### config.mk
export PLATFORM = ihp-sg13g2
export DESIGN_NAME = multicycle_control_unit
export DESIGN_NICKNAME = d
export VERILOG_FILES = /design/src/rtl/multicycle_control_unit.sv
export SDC_FILE = /design/constraint.sdc
export NUM_CORES = 1
export LEC_CHECK = 0
export BUFFER_PORTS_ARGS = -buffer_cell sg13g2_buf_4
export CAP_MARGIN = 30
export CORE_AREA = 18 18 81 84
export CTS_CLUSTER_DIAMETER = 30
export DETAILED_ROUTE_END_ITERATION = 8
export DIE_AREA = 0 0 99 102
export GPL_ROUTABILITY_DRIVEN = 0
export GPL_TIMING_DRIVEN = 0
export PLACE_DENSITY = 0.77
export RECOVER_POWER = 50
export SKIP_LAST_GASP = 1
export SLEW_MARGIN = 10
export SYNTH_ARGS = -nofsm -noshare
export SYNTH_HDL_FRONTEND = slang
export SYNTH_SLANG_ARGS = --single-unit
export TNS_END_PERCENT = 30
### constraint.sdc
create_clock -name clk -period 3.2 [get_ports clk]
set_input_delay 0.16 -clock clk [delete_from_list [all_inputs] [get_ports clk]]
set_output_delay 0.16 -clock clk [all_outputs]
set_load 0.02 [all_outputs]
### src/rtl/multicycle_control_unit.sv
// Multi-cycle RV32I control unit. Each instruction walks FETCH/DECODE/EXEC/MEM/WB
// so one ALU and one memory port are shared across cycles. Memory uses a
// req/ready handshake guarded by a wait-cycle watchdog; illegal opcodes trap.
//
// State table:
//   state  | meaning
//   FETCH  | read instruction; on mem_ready load IR and advance PC by 4
//   DECODE | legality check, pick EXEC or WB (LUI)
//   EXEC   | ALU op; branch resolution; JAL PC redirect
//   MEM    | load/store data access
//   WB     | one-cycle register file write
//   TRAP   | illegal instruction or memory timeout; held until rst
//
// Ports:
//   clk, rst                    clock, synchronous active-high reset
//   opcode, funct3, funct7_5    IR fields
//   cero                        ALU zero flag (EXEC)
//   mem_ready                   memory completes the pending request
//   mem_req, MEM_RD, MEM_WR     memory request and direction
//   ir_wr, pc_wr, REG_WR        register enables
//   S_Mux_A/B/C                 PC source, ALU B source, writeback source
//   control_ALU                 ALU operation
//   state_o                     current state encoding
//   illegal_op, timeout_err     sticky error flags
module multicycle_control_unit #(
  parameter int ALU_OP_W   = 4,
  parameter int TIMEOUT    = 255,
  parameter int ENABLE_JAL = 1
) (
  input  logic                clk,
  input  logic                rst,
  input  logic [6:0]          opcode,
  input  logic [2:0]          funct3,
  input  logic                funct7_5,
  input  logic                cero,
  input  logic                mem_ready,
  output logic                mem_req,
  output logic                MEM_RD,
  output logic                MEM_WR,
  output logic                ir_wr,
  output logic                pc_wr,
  output logic [1:0]          S_Mux_A,
  output logic [1:0]          S_Mux_B,
  output logic [1:0]          S_Mux_C,
  output logic                REG_WR,
  output logic [ALU_OP_W-1:0] control_ALU,
  output logic [2:0]          state_o,
  output logic                illegal_op,
  output logic                timeout_err
);

  typedef enum logic [2:0] {
    S_FETCH  = 3'd0,
    S_DECODE = 3'd1,
    S_EXEC   = 3'd2,
    S_MEM    = 3'd3,
    S_WB     = 3'd4,
    S_TRAP   = 3'd7
  } state_t;

  localparam logic [6:0] OP_R   = 7'b0110011;
  localparam logic [6:0] OP_I   = 7'b0010011;
  localparam logic [6:0] OP_LD  = 7'b0000011;
  localparam logic [6:0] OP_ST  = 7'b0100011;
  localparam logic [6:0] OP_BR  = 7'b1100011;
  localparam logic [6:0] OP_LUI = 7'b0110111;
  localparam logic [6:0] OP_JAL = 7'b1101111;

  localparam logic [ALU_OP_W-1:0] ALU_ADD = ALU_OP_W'(0);
  localparam logic [ALU_OP_W-1:0] ALU_SUB = ALU_OP_W'(1);
  localparam logic [ALU_OP_W-1:0] ALU_AND = ALU_OP_W'(2);
  localparam logic [ALU_OP_W-1:0] ALU_OR  = ALU_OP_W'(3);
  localparam logic [ALU_OP_W-1:0] ALU_XOR = ALU_OP_W'(4);
  localparam logic [ALU_OP_W-1:0] ALU_SLT = ALU_OP_W'(5);
  localparam logic [ALU_OP_W-1:0] ALU_SLL = ALU_OP_W'(6);
  localparam logic [ALU_OP_W-1:0] ALU_SRL = ALU_OP_W'(7);
  localparam logic [ALU_OP_W-1:0] ALU_SRA = ALU_OP_W'(8);

  // Counter only needs to reach TIMEOUT, where it saturates.
  localparam int CNT_W = (TIMEOUT > 0) ? $clog2(TIMEOUT + 1) : 1;
  localparam logic [CNT_W-1:0] CNT_LIMIT = CNT_W'(TIMEOUT);

  state_t           state, state_next;
  logic [CNT_W-1:0] wait_cnt;
  logic             set_illegal, set_timeout;
  logic             wd_expired;
  logic             op_legal;

  // alt selects SUB for funct3=000 and SRA for funct3=101
  function automatic logic [ALU_OP_W-1:0] alu_sel(input logic [2:0] f3, input logic alt);
    case (f3)
      3'b000:  alu_sel = alt ? ALU_SUB : ALU_ADD;
      3'b111:  alu_sel = ALU_AND;
      3'b110:  alu_sel = ALU_OR;
      3'b100:  alu_sel = ALU_XOR;
      3'b010:  alu_sel = ALU_SLT;
      3'b001:  alu_sel = ALU_SLL;
      3'b101:  alu_sel = alt ? ALU_SRA : ALU_SRL;
      default: alu_sel = ALU_ADD;
    endcase
  endfunction

  always_comb begin
    op_legal = 1'b0;
    case (opcode)
      OP_R, OP_I, OP_LD, OP_ST, OP_LUI: op_legal = 1'b1;
      OP_BR:  op_legal = (funct3 == 3'b000) || (funct3 == 3'b001);
      OP_JAL: op_legal = (ENABLE_JAL != 0);
      default: op_legal = 1'b0;
    endcase
  end

  // Expiry only matters while waiting; a same-cycle mem_ready wins.
  assign wd_expired = (TIMEOUT > 0) && (wait_cnt == CNT_LIMIT) && !mem_ready;

  always_comb begin
    state_next  = state;
    mem_req     = 1'b0;
    MEM_RD      = 1'b0;
    MEM_WR      = 1'b0;
    ir_wr       = 1'b0;
    pc_wr       = 1'b0;
    S_Mux_A     = 2'b00;
    S_Mux_B     = 2'b00;
    S_Mux_C     = 2'b00;
    REG_WR      = 1'b0;
    control_ALU = ALU_ADD;
    set_illegal = 1'b0;
    set_timeout = 1'b0;

    case (state)
      S_FETCH: begin
        mem_req = 1'b1;
        MEM_RD  = 1'b1;
        if (mem_ready) begin
          ir_wr      = 1'b1;
          pc_wr      = 1'b1;
          state_next = S_DECODE;
        end else if (wd_expired) begin
          set_timeout = 1'b1;
          state_next  = S_TRAP;
        end
      end
      S_DECODE: begin
        if (!op_legal) begin
          set_illegal = 1'b1;
          state_next  = S_TRAP;
        end else if (opcode == OP_LUI) begin
          state_next = S_WB;
        end else begin
          state_next = S_EXEC;
        end
      end
      S_EXEC: begin
        state_next = S_FETCH;
        case (opcode)
          OP_R: begin
            control_ALU = alu_sel(funct3, funct7_5);
            state_next  = S_WB;
          end
          OP_I: begin
            S_Mux_B     = 2'b01;
            control_ALU = alu_sel(funct3, funct7_5 && (funct3 == 3'b101));
            state_next  = S_WB;
          end
          OP_LD: begin
            S_Mux_B    = 2'b01;
            state_next = S_MEM;
          end
          OP_ST: begin
            S_Mux_B    = 2'b10;
            state_next = S_MEM;
          end
          OP_BR: begin
            control_ALU = ALU_SUB;
            S_Mux_A     = 2'b01;
            // funct3[0]: 0 = BEQ, 1 = BNE
            pc_wr       = funct3[0] ? !cero : cero;
          end
          OP_JAL: begin
            pc_wr      = 1'b1;
            S_Mux_A    = 2'b10;
            state_next = S_WB;
          end
          default: state_next = S_FETCH;
        endcase
      end
      S_MEM: begin
        mem_req = 1'b1;
        MEM_RD  = (opcode == OP_LD);
        MEM_WR  = (opcode == OP_ST);
        if (mem_ready) begin
          state_next = (opcode == OP_LD) ? S_WB : S_FETCH;
        end else if (wd_expired) begin
          set_timeout = 1'b1;
          state_next  = S_TRAP;
        end
      end
      S_WB: begin
        REG_WR     = 1'b1;
        state_next = S_FETCH;
        case (opcode)
          OP_LUI: begin
            S_Mux_C = 2'b00;
            S_Mux_B = 2'b11;
          end
          OP_LD:   S_Mux_C = 2'b10;
          OP_JAL:  S_Mux_C = 2'b11;
          default: S_Mux_C = 2'b01;
        endcase
      end
      S_TRAP:  state_next = S_TRAP;
      default: state_next = S_FETCH;
    endcase

    // Everything quiet while reset is held, regardless of stale state.
    if (rst) begin
      mem_req     = 1'b0;
      MEM_RD      = 1'b0;
      MEM_WR      = 1'b0;
      ir_wr       = 1'b0;
      pc_wr       = 1'b0;
      S_Mux_A     = 2'b00;
      S_Mux_B     = 2'b00;
      S_Mux_C     = 2'b00;
      REG_WR      = 1'b0;
      control_ALU = ALU_ADD;
      set_illegal = 1'b0;
      set_timeout = 1'b0;
    end
  end

  always_ff @(posedge clk) begin
    if (rst) begin
      state       <= S_FETCH;
      wait_cnt    <= '0;
      illegal_op  <= 1'b0;
      timeout_err <= 1'b0;
    end else begin
      state <= state_next;
      if (set_illegal) illegal_op  <= 1'b1;
      if (set_timeout) timeout_err <= 1'b1;
      if (mem_req && mem_ready)
        wait_cnt <= '0;
      else if (mem_req && (TIMEOUT > 0) && (wait_cnt != CNT_LIMIT))
        wait_cnt <= wait_cnt + CNT_W'(1);
    end
  end

  assign state_o = state;

endmodule

## Yosys cells after proc, flatten, opt, wreduce, memory -nomap -nowiden

Index checks and enable logic that the tools add are counted.

- Mux-type cells: 50
- Reduce and logical (&&, ||, !) cells: 15
- Eq/ne operators: 20
- Add/subtract/negate cells: 1

Operators by type and width:

| cell | count |
|---|---|
| $pmux 4 s7 | 2 |
| $eq 7x6->1 const B | 3 |
| $mux 1 | 21 |
| $eq 3x3->1 const B | 6 |
| $mux 3 | 6 |
| $mux 4 | 4 |
| $pmux 3 s5 | 1 |
| $eq 7x7->1 const B | 2 |
| $mux 2 | 6 |
| $pmux 2 s2 | 3 |
| $pmux 4 s3 | 1 |
| $eq 3x2->1 const B | 3 |
| $add 8x1->8 const B | 1 |
| $eq 8x8->1 const B | 1 |
| $ne 8x8->1 const B | 1 |
| $pmux 1 s2 | 4 |
| $reduce_or 2->1 | 4 |
| $eq 7x2->1 const B | 1 |
| $eq 7x5->1 const B | 1 |
| $eq 3x1->1 const B | 2 |
| $logic_not 3->1 | 2 |
| $pmux 2 s3 | 1 |
| $pmux 3 s2 | 1 |
| $reduce_or 6->1 | 1 |
| other kinds (4) | 8 |

- Input bits: 15
- Flip-flop bits (word level): 13
- Word-level logic and storage cells: 90

## Logic depth before layout (Yosys ltp)

Gate-level depths: netlist of run 1.

- Depth after elaboration: 7
- Mapped depth: 6
- Mapped depth without buffers: 5

## Worst setup path after synthesis of run 1

No wires, ideal clock.

- Path kind: reg-to-output
- Start point: reg state[1] (netlist: state_o[1])
- End point: out control_ALU[3]
- Arrival: 1.073 ns
- Path slack: 1.967 ns
- Stages on the path, launching flop included: 6
- Buffers on the path: 0
- Required time: 3.040 ns
- Path through: dfrbpq_1 > nor2b_1 > nand2_1 > nor3_1 > nand2_1 > nor4_1

- Word-level cells in the longest chain between the ends: 3

Ends and longest elaborated chain:

| element | line | RTL |
|---|---|---|
| start: declaration | 83 | `state_t state, state_next;` |
| start signal: assignment | 240 | `state <= state_next;` |
| $eq 3x2->1 | 131 | `case (state)` |
| $mux 4 | 131 |  |
| $mux 4 | 217 | `if (rst) begin` |
| end: declaration | 46 | `output logic [ALU_OP_W-1:0] control_ALU,` |

No other way between the ends.

## Worst setup path in the final report of run 1

- Start point: reg state[2] (netlist: state_o[2])
- End point: out control_ALU[3]

The elaborated chain is that of the path after synthesis.

==> results of run 1 <==
-- synth_stat cells, drive strengths merged (4+ instances only) --
cell type  number  area (um^2)
buf             4        45.36
nor3            7        63.50
inv            10        54.43
nor2           20        145.2
and2            7        63.50
dfrbpq         13        636.9
or2             4        36.29
nand2b          4        36.29
a21oi          15        141.5
nand3           6        54.43
nor2b           5        45.36
o21ai           8        72.58
xor2            7        101.6
nand2          17        127.0
a21o            4        50.80
nor4            4        43.55
-- registers in the layout, indices dropped and copies added, names as in the netlist --
| name | flops |
|---|---|
| illegal_op | 1 |
| state_o | 3 |
| timeout_err | 1 |
| wait_cnt | 8 |
-- cell type report --
class / instances / area, um^2 / share of cell area (%)
buffer: 4 / 29.03 / 1.151
clock buffer: 3 / 27.22 / 1.079
clock inverter: 1 / 5.443 / 0.2158
inverter: 10 / 54.43 / 2.158
multi-input combinational: 126 / 1217 / 48.27
sequential: 13 / 636.9 / 25.25
tie: 13 / 94.35 / 3.741
timing repair buffer: 39 / 457.2 / 18.13
-- worst min-delay path, stage by stage --
cell	delay, ps
buf_4	70
buf_1	90
a21oi_1	40
-- path summary, 6_finish.rpt --
check                    from        endpoint  slack [ps]  cells after the start
hold / removal            rst      state_o[1]         210                      3
setup reg to reg   state_o[2]     wait_cnt[4]        1720                      8
hold reg to reg   timeout_err     timeout_err         300                      2
setup / recovery   state_o[2]  control_ALU[3]        1590                      8
-- power breakdown --
group          internal (mW)  switching (mW)
Clock                 0.0198          0.0312
Combinational         0.0357          0.0488
Sequential             0.229         0.00470
-- through the flow --
step | hold WS [ps] | total power [mW]
detailed placement | 284.9 | 0.3283
global route | 209.3 | 0.3874
global placement | 277.3 | 0.3242
CTS | 204.3 | 0.3777
finish | 210.1 | 0.3691
floorplan | 269.6 | 0.2874
-- layer usage --
| layer | wire length (um) | track usage [%] | vias to the layer above |
|---|---|---|---|
| Metal5 | 0 | 0 | - |
| Metal4 | 141 | 0 | 0 |
| Metal3 | 1665 | 8.584 | 34 |
| Metal2 | 2543 | 17.49 | 516 |
| Metal1 | - | - | 641 |
-- cell families (layout without fill, tap and decap cells) --
kind of cell | Yosys count | count (layout) | share of synthesized area [%]
muxes | 1 | 1 | 0.9225
xor gates and xnor gates | 7 | 7 | 5.166
and+or+nand+nor | 86 | 86 | 39.30
buffers and inverters | 14 | 57 | 5.074
AOI/OAI and AO/OA | 32 | 32 | 16.79
DFF | 13 | 13 | 32.38
other | 1 | 13 | 0.3690
==> flow_summary.yaml, run 1 <==
place:
  placed_cell_area_um2: 2591
  dp.cells: 205
  dpl_worst_slack_ps: 1747
  hpwl_um: 3683
  placement.io_buffers: 35
clock_tree:
  cts_resized: 0
  numCtsBuffers: 3
  cts.path.max_buffers: 2
  h-tree-depth: 1
  hold_buffers: 0
  cts-root-buf: "buf_2"
  clock_sinks: 13
  clk_latency_ps: 170
  clkTransAtPathRegs_ps: 70
  cts_setup_buffers: 0
  cts_tree: "done"
timing:
  rsz0062_at_grt: "false"
  fin_skew_ps: 1.326
  relSlewSlack_pct: 82.83
  max_freq_ghz: 0.6213
  setup_viol: 0
  worst_slack_ps: 1591
  drv_fanout: 0
  finalCritPeriodShare_pct: 50.29
  slew_violations: 0
  period_needed_ps: 1609
  worstMarginPinSlew_ps: 430.6
  tns_ps: 0
  hold_viol: 0
global_routing:
  grt_usage_pct: 6.289
  grt_start_max_net_pins: 9
  antenna_found_initial: 0
  grt_first_pass_wirelength_um: 7221
  grt_pass1_vias: 1191
  grt_overflow: 0
critical_path:
  worstPathArrival_ps: 1450
  worstSetupPathType: "reg -> out"
  slowest_stage: "dfrbpq_1"
  cp_cell_sequence: "buf_1 > buf_1 > nor2b_1 > nand2_1 > nor3_1 > nand2_1 > nor4_1 > buf_4"
  cp_top_family: "simple AND/OR/NAND/NOR gates"
  crit_fanout: 8
  start_kind: "register"
  endpoint_kind: "primary output"
  worstPathRequired_ps: 3040
  path_buf_inv: 3
  critical_path.max_stage_delay_ps: 200
finish:
  antennaDiodeCount: 0
  final_nets: 225
  final_cell_area_um2: 2522
  final_cells: 209
  final_cell_mix: "buf_4 (22), nor2_1 (20), buf_1 (19)"
  fin_util_pct: 62.90
  area_delta_synth_final_pct: 28.23
  layout-drive-gt1-share_pct: 12.44
  mostFrequentLayoutCell: "buf_4"
  n_fill_cell: 228
routing:
  drc_errors: 0
  ant_nets: 0
  wl_per_cell_um: 20.81
  vias_per_cell: 5.699
  totalWireLength_um: 4350
  vias: 1191
  drt_iter0_drc: 158
  dr.pass1.iters: 4
synthesis:
  yosysWarnings: 1
  synth_area_per_cell_um2: 12.77
  yosysSeqAreaShare_pct: 32.38
  synthCells: 154
  syn-cell-area_um2: 1967
  synth_ff_type: "dfrbpq_1"
  synth_seq_cells: 13
  ys_types: 29
floorplanning:
  rows: 17
  tap_cells: 0
  dieArea_um2: 10100
  num_io_pins: 36
  fp.dieH_um: 102
  core-area_um2: 4010
  die_w_um: 99
  initial_core_util_pct: 49.05
power:
  p_per_area_nw_per_um2: 146.4
  p_leak_nw: 104.1
  ir_drop_v: 0.001119
status:
  outcome: "completed"
min_path:
  hp-class: "in -> reg"
run:
  drv_cap: 0
(Power assumes the default switching activity.)
==> run 2, diff against run 1 <==
- ABC_AREA: unset -> 1
- CORE_AREA: 18 18 81 84 -> unset
- CORE_MARGIN: unset -> 18
- CORE_UTILIZATION: unset -> 48
- DIE_AREA: 0 0 99 102 -> unset
- PLACE_DENSITY: 0.77 -> 0.78
- clock period: 3.2 -> 1.3 ns (I/O delays scaled with it)
==> run 2 against run 1 <==
Against the previous run: critical path type unchanged; power rose to 2.7 times the previous value; combinational power grew to 3.1 times the previous value; design area up 3.7%; highest routed layer unchanged; largest power group unchanged.
==> flow_summary.yaml, run 2 <==
clock_tree:
  cts.path.max_buffers: 2
  clock_sinks: 13
  cts_tree: "done"
  clkTransAtPathRegs_ps: 70
  h-tree-depth: 1
  hold_buffers: 0
  clk_latency_ps: 170
  cts-root-buf: "buf_2"
  numCtsBuffers: 3
critical_path:
  cp_cell_sequence: "inv_1 > and3_1 > inv_1 > nor2_2 > inv_2 > nor2_1 > inv_1 > o21ai_1 > buf_4"
  critical_path.max_stage_delay_ps: 220
  slowest_stage: "dfrbpq_2"
  worstPathArrival_ps: 1110
  crit_top_cell: "inv_1"
  endpoint_kind: "primary output"
  r2r_start: "state_o[1]"
  worstSetupEndpoint: "S_Mux_B[0]"
  reg2regPathDepth: 9
  r2r_end: "wait_cnt[4]"
  start_kind: "register"
  setup.worst_path.start: "state_o[0]"
  worstPathRequired_ps: 1240
  reg2reg_slack_ps: 120
  crit_fanout: 5
  worstSetupPathType: "reg -> out"
synthesis:
  ys_types: 21
  synthCells: 170
  synth_area_per_cell_um2: 11.24
  synth_top_area_cell: "dfrbpq_1"
  yosys.area.top_type_share_pct: 33.33
  synth_ff_type: "dfrbpq_1"
  yosysSeqAreaShare_pct: 33.33
  yosysMostFrequentCell: "inv_1"
  syn-cell-area_um2: 1911
  synth_seq_cells: 13
  yosys-top-cells-area: "dfrbpq_1 (33%), inv_1 (8.8%), nor2_1 (8.7%)"
  yosysWarnings: 1
  synthTopCellsByCount: "inv_1 (31), nor2_1 (23), nand2_1 (21), a21oi_1 (18), nand3_1 (16)"
power:
  p_per_area_nw_per_um2: 374.7
  p_total_uw: 979.7
  ir_drop_v: 0.004113
  p_leak_nw: 86.87
timing:
  drv_fanout: 0
  fin_skew_ps: 8.027
  worstMarginPinSlew_ps: 228.9
  relSlewSlack_pct: 90.87
  hold_viol: 0
  period_needed_ps: 1179
  slew_violations: 0
  setup_viol: 0
  rsz0062_at_grt: "true"
  hold_ws_ps: 49.99
  finalCritPeriodShare_pct: 90.67
  max_freq_ghz: 0.8484
routing:
  vias: 1234
  ant_nets: 0
  drt_iter0_drc: 51
  vias_per_cell: 5.389
  drc_errors: 0
  wl_per_cell_um: 18.93
  dr.pass1.iters: 4
  totalWireLength_um: 4334
floorplanning:
  dieArea_um2: 9819
  num_io_pins: 36
  initial_core_util_pct: 50.62
  fp.dieH_um: 99.09
  rows: 16
  tap_cells: 0
  die_w_um: 99.09
  core-area_um2: 3774
finish:
  layout-drive-gt1-share_pct: 24.89
  largest-register: "wait_cnt"
  mostFrequentLayoutCell: "buf_4"
  largest_reg_flops: 8
  antennaDiodeCount: 0
  final_cell_mix: "buf_4 (34), inv_1 (31), nand2_1 (21), nor2_1 (21), a21oi_1 (18)"
  final_cell_area_um2: 2615
  area_delta_synth_final_pct: 36.85
  final_nets: 245
  final_cells: 229
global_routing:
  grt_overflow: 0
  grt_usage_pct: 6.446
  antenna_found_initial: 0
  grt_start_max_net_pins: 9
  grt_pass1_vias: 1166
  grt_first_pass_wirelength_um: 7063
status:
  outcome: "completed"
min_path:
  hold_path_startpoint: "rst"
  hp-class: "in -> reg"
place:
  placed_cell_area_um2: 2506
  placement.io_buffers: 35
  dp.cells: 217
  hpwl_um: 3653
run:
  drv_cap: 0
run 2: changes by cell type after synthesis, sizes merged, moves of 4 or more:
cell | before | now
nand3 | 6 | 16
inv | 10 | 34
xor2 | 7 | 0
buf | 4 | 0
or2 | 4 | 0
and2 | 7 | 0
nor3 | 7 | 12
nor2 | 20 | 26
a21o | 4 | 0
nand2 | 17 | 26
run 2: power breakdown:
group | switching [mW] | internal (mW)
sequential | 0.0146 | 0.573
combinational | 0.153 | 0.110
clock | 0.0803 | 0.0488
total | 0.248 | 0.731
run 2: cell type report:
cell class,count,area [um^2]
Fill cell,199,1159
Multi-Input combinational cell,122,1087
Sequential cell,13,642.3
Timing Repair Buffer,43,558.8
Inverter,34,199.6
Tie cell,13,94.35
Clock buffer,3,27.22
Clock inverter,1,5.443
run 2: per-stage QoR:
step	util [%]	setup WS, ps	TNS [ps]
5_1_grt	69.28	-20.29	-47.13
2_1_floorplan	-	133.7	0
6_report	69.28	121.3	0
3_5_place_dp	66.39	160.2	0
4_1_cts	67.60	27.02	0
3_3_place_gp	66.39	202.9	0
run 2: worst max-delay path, delay by kind of cell (launching register included):
kind / cells / cell delay [ps]
buf+inv: 5 / 350
simple gates: 3 / 290
flops: 1 / 220
compound gates: 1 / 100
run 2: cells by family after synthesis:
logic type             share of synthesized area [%]
AND/OR/NAND/NOR                                41.88
buffers and inverters                          10.35
AO/OA/AOI/OAI                                  13.30
flip-flops                                     33.33
XOR/XNOR                                      0.7597
other                                         0.3799
run 2: what timing repair did:
item,in CTS,in global routing
endpoints found under the setup margin,2,8
pin swaps,0,2
setup buffers,0,8
resized for setup,2,5
run 2: routing by layer:
metal | wire [um] | share of wire, % | GRT usage, % | vias up
Metal1 | - | - | - | 663
Metal2 | 2514 | 58 | 17.93 | 529
Metal3 | 1653 | 38 | 9.007 | 42
Metal4 | 166 | 3.8 | 0 | 0
Metal5 | 0 | 0 | 0 | -
run 2: worst min path at each step:
stage	end	slack [ps]	depth (start not counted)
floorplan	illegal_op	120	1
global placement	illegal_op	230	2
detailed placement	illegal_op	230	2
CTS	illegal_op	40	2
global route	illegal_op	40	2
finish	illegal_op	50	2
==> run 3, diff against run 2 <==
==> constraint.sdc (replaced) <==
create_clock -name clk -period 1.3 [get_ports clk]
set_input_delay 0.13 -clock clk [delete_from_list [all_inputs] [get_ports clk]]
set_output_delay 0.13 -clock clk [all_outputs]
set_load 0.02 [all_outputs]
==> run 3 against run 2 <==
Against the previous run: power up 2.1%; via count is 1.9% higher; count of clock-buffer cells in the layout unchanged; combinational power increased by 8.0%; fmax fell by 2.1%; register-to-register slack is essentially flat; first-iteration DRC count increased by 18%; routed wire length up 2.7%; worst setup slack got worse by 25 ps.
==> flow_summary.yaml, run 3 (synthesis results as in run 2) <==
critical_path:
  critical_path.max_stage_delay_ps: 210
  crit_top_cell: "nand2_2"
  crit_fanout: 5
  setup.worst_path.start: "state_o[1]"
  worstSetupPathType: "reg -> out"
  start_kind: "register"
  worstPathRequired_ps: 1170
  slowest_stage: "dfrbpq_2"
  worstPathArrival_ps: 1070
  r2r_start: "state_o[1]"
  cp_cell_sequence: "buf_1 > nor3_2 > nand2_2 > nand2_2 > inv_1 > a21oi_1 > buf_4"
  endpoint_kind: "primary output"
clock_tree:
  clkTransAtPathRegs_ps: 70
  numCtsBuffers: 3
  cts.path.max_buffers: 2
  clock_sinks: 13
  clk_latency_ps: 180
  cts-root-buf: "buf_2"
  cts_tree: "done"
  h-tree-depth: 1
floorplanning:
  fp.dieH_um: 99.09
  core-area_um2: 3774
  dieArea_um2: 9819
  tap_cells: 0
  rows: 16
  die_w_um: 99.09
  initial_core_util_pct: 50.62
  num_io_pins: 36
finish:
  antennaDiodeCount: 0
  largest_reg_flops: 8
  n_fill_cell: 190
  mostFrequentLayoutCell: "buf_4"
  fin_util_pct: 70.14
  final_nets: 248
  layout-drive-gt1-share_pct: 26.29
  largest-register: "wait_cnt"
  area_delta_synth_final_pct: 38.56
  final_cell_mix: "buf_4 (34), inv_1 (31), nand2_1 (21)"
  final_cells: 232
timing:
  fin_skew_ps: 9.106
  max_freq_ghz: 0.8308
  rsz0062_at_grt: "true"
  relSlewSlack_pct: 90.46
  slew_violations: 0
  drv_fanout: 0
  worst_slack_ps: 96.38
  finalCritPeriodShare_pct: 92.59
  worstMarginPinSlew_ps: 239.2
  period_needed_ps: 1204
  setup_viol: 0
  hold_viol: 0
routing:
  vias_per_cell: 5.418
  totalWireLength_um: 4452
  ant_nets: 0
  wl_per_cell_um: 19.19
  dr.pass1.iters: 4
  drc_errors: 0
  vias: 1257
  drt_iter0_drc: 60
status:
  outcome: "completed"
power:
  p_total_mw: 1.000
  ir_drop_v: 0.003652
  p_per_area_nw_per_um2: 377.8
  p_leak_nw: 87.08
min_path:
  hp-class: "in -> reg"
  hold_path_startpoint: "rst"
global_routing:
  grt_first_pass_wirelength_um: 7142
  antenna_found_initial: 0
  grt_usage_pct: 6.534
  grt_overflow: 0
  grt_start_max_net_pins: 8
  grt_pass1_vias: 1182
place:
  placement.io_buffers: 35
  dpl_worst_slack_ps: 120.7
  dp.cells: 217
  hpwl_um: 3653
run:
  drv_cap: 0
[run 3: cell count changes in the layout (fill, tap and decap cells not counted)]
| cell | change |
|---|---|
| nor2_2 | +2 |
| buf_1 | +1 |
| buf_2 | +2 |
| nor2_1 | -2 |
[run 3: repair_timing]
action | 4_1_cts | 5_1_grt
endpoints found under the setup margin | 9 | 10
pin swaps | 0 | 4
hold buffers | 0 | 0
hold endpoints to repair | 0 | 0
setup buffers | 3 | 8
resized for setup | 4 | 5
[run 3: metrics by stage]
step	hold slack, ps	TNS, ps	instance area [um^2]
CTS	108.1	0	2580
global route	101.6	-101.7	2647
floorplan	182.7	0	1998
detailed placement	287.6	0	2506
global placement	286.3	0	2506
finish	113.6	0	2647
[run 3: per-layer routing]
metal | vias up | GRT usage [%] | wire [um]
Metal5 | - | 0 | 0
Metal1 | 667 | - | -
Metal2 | 546 | 18.14 | 2580
Metal3 | 44 | 9.161 | 1706
Metal4 | 0 | 0 | 165
[run 3: report_power, final]
part	switching, mW	internal, mW	total [mW]
logic	0.165	0.119	0.284
clock network	0.0824	0.0488	0.131
registers	0.0121	0.573	0.585
[run 3: worst paths after layout]
kind                       to  slack (ps)  cells past startpoint
setup / recovery       MEM_RD         100                      7
hold reg to reg    illegal_op         300                      2
setup reg to reg  wait_cnt[4]         110                      9
hold / removal     illegal_op         110                      2
[run 3: worst max-delay path, delay by kind of cell, from the launching register on]
kind | cells | cell delay (ps)
flops | 1 | 210
compound gates | 1 | 90
simple gates | 3 | 320
buf+inv | 3 | 280
[run 3: layout make-up]
cell class                 instances  area [um^2]  area share (%)
clock buffer                       3        27.22           1.028
clock inverter                     1        5.443          0.2056
inverter                          34        199.6           7.539
multi-input combinational        122         1094           41.33
sequential                        13        642.3           24.26
tie                               13        94.35           3.564
timing repair buffer              46        584.2           22.07
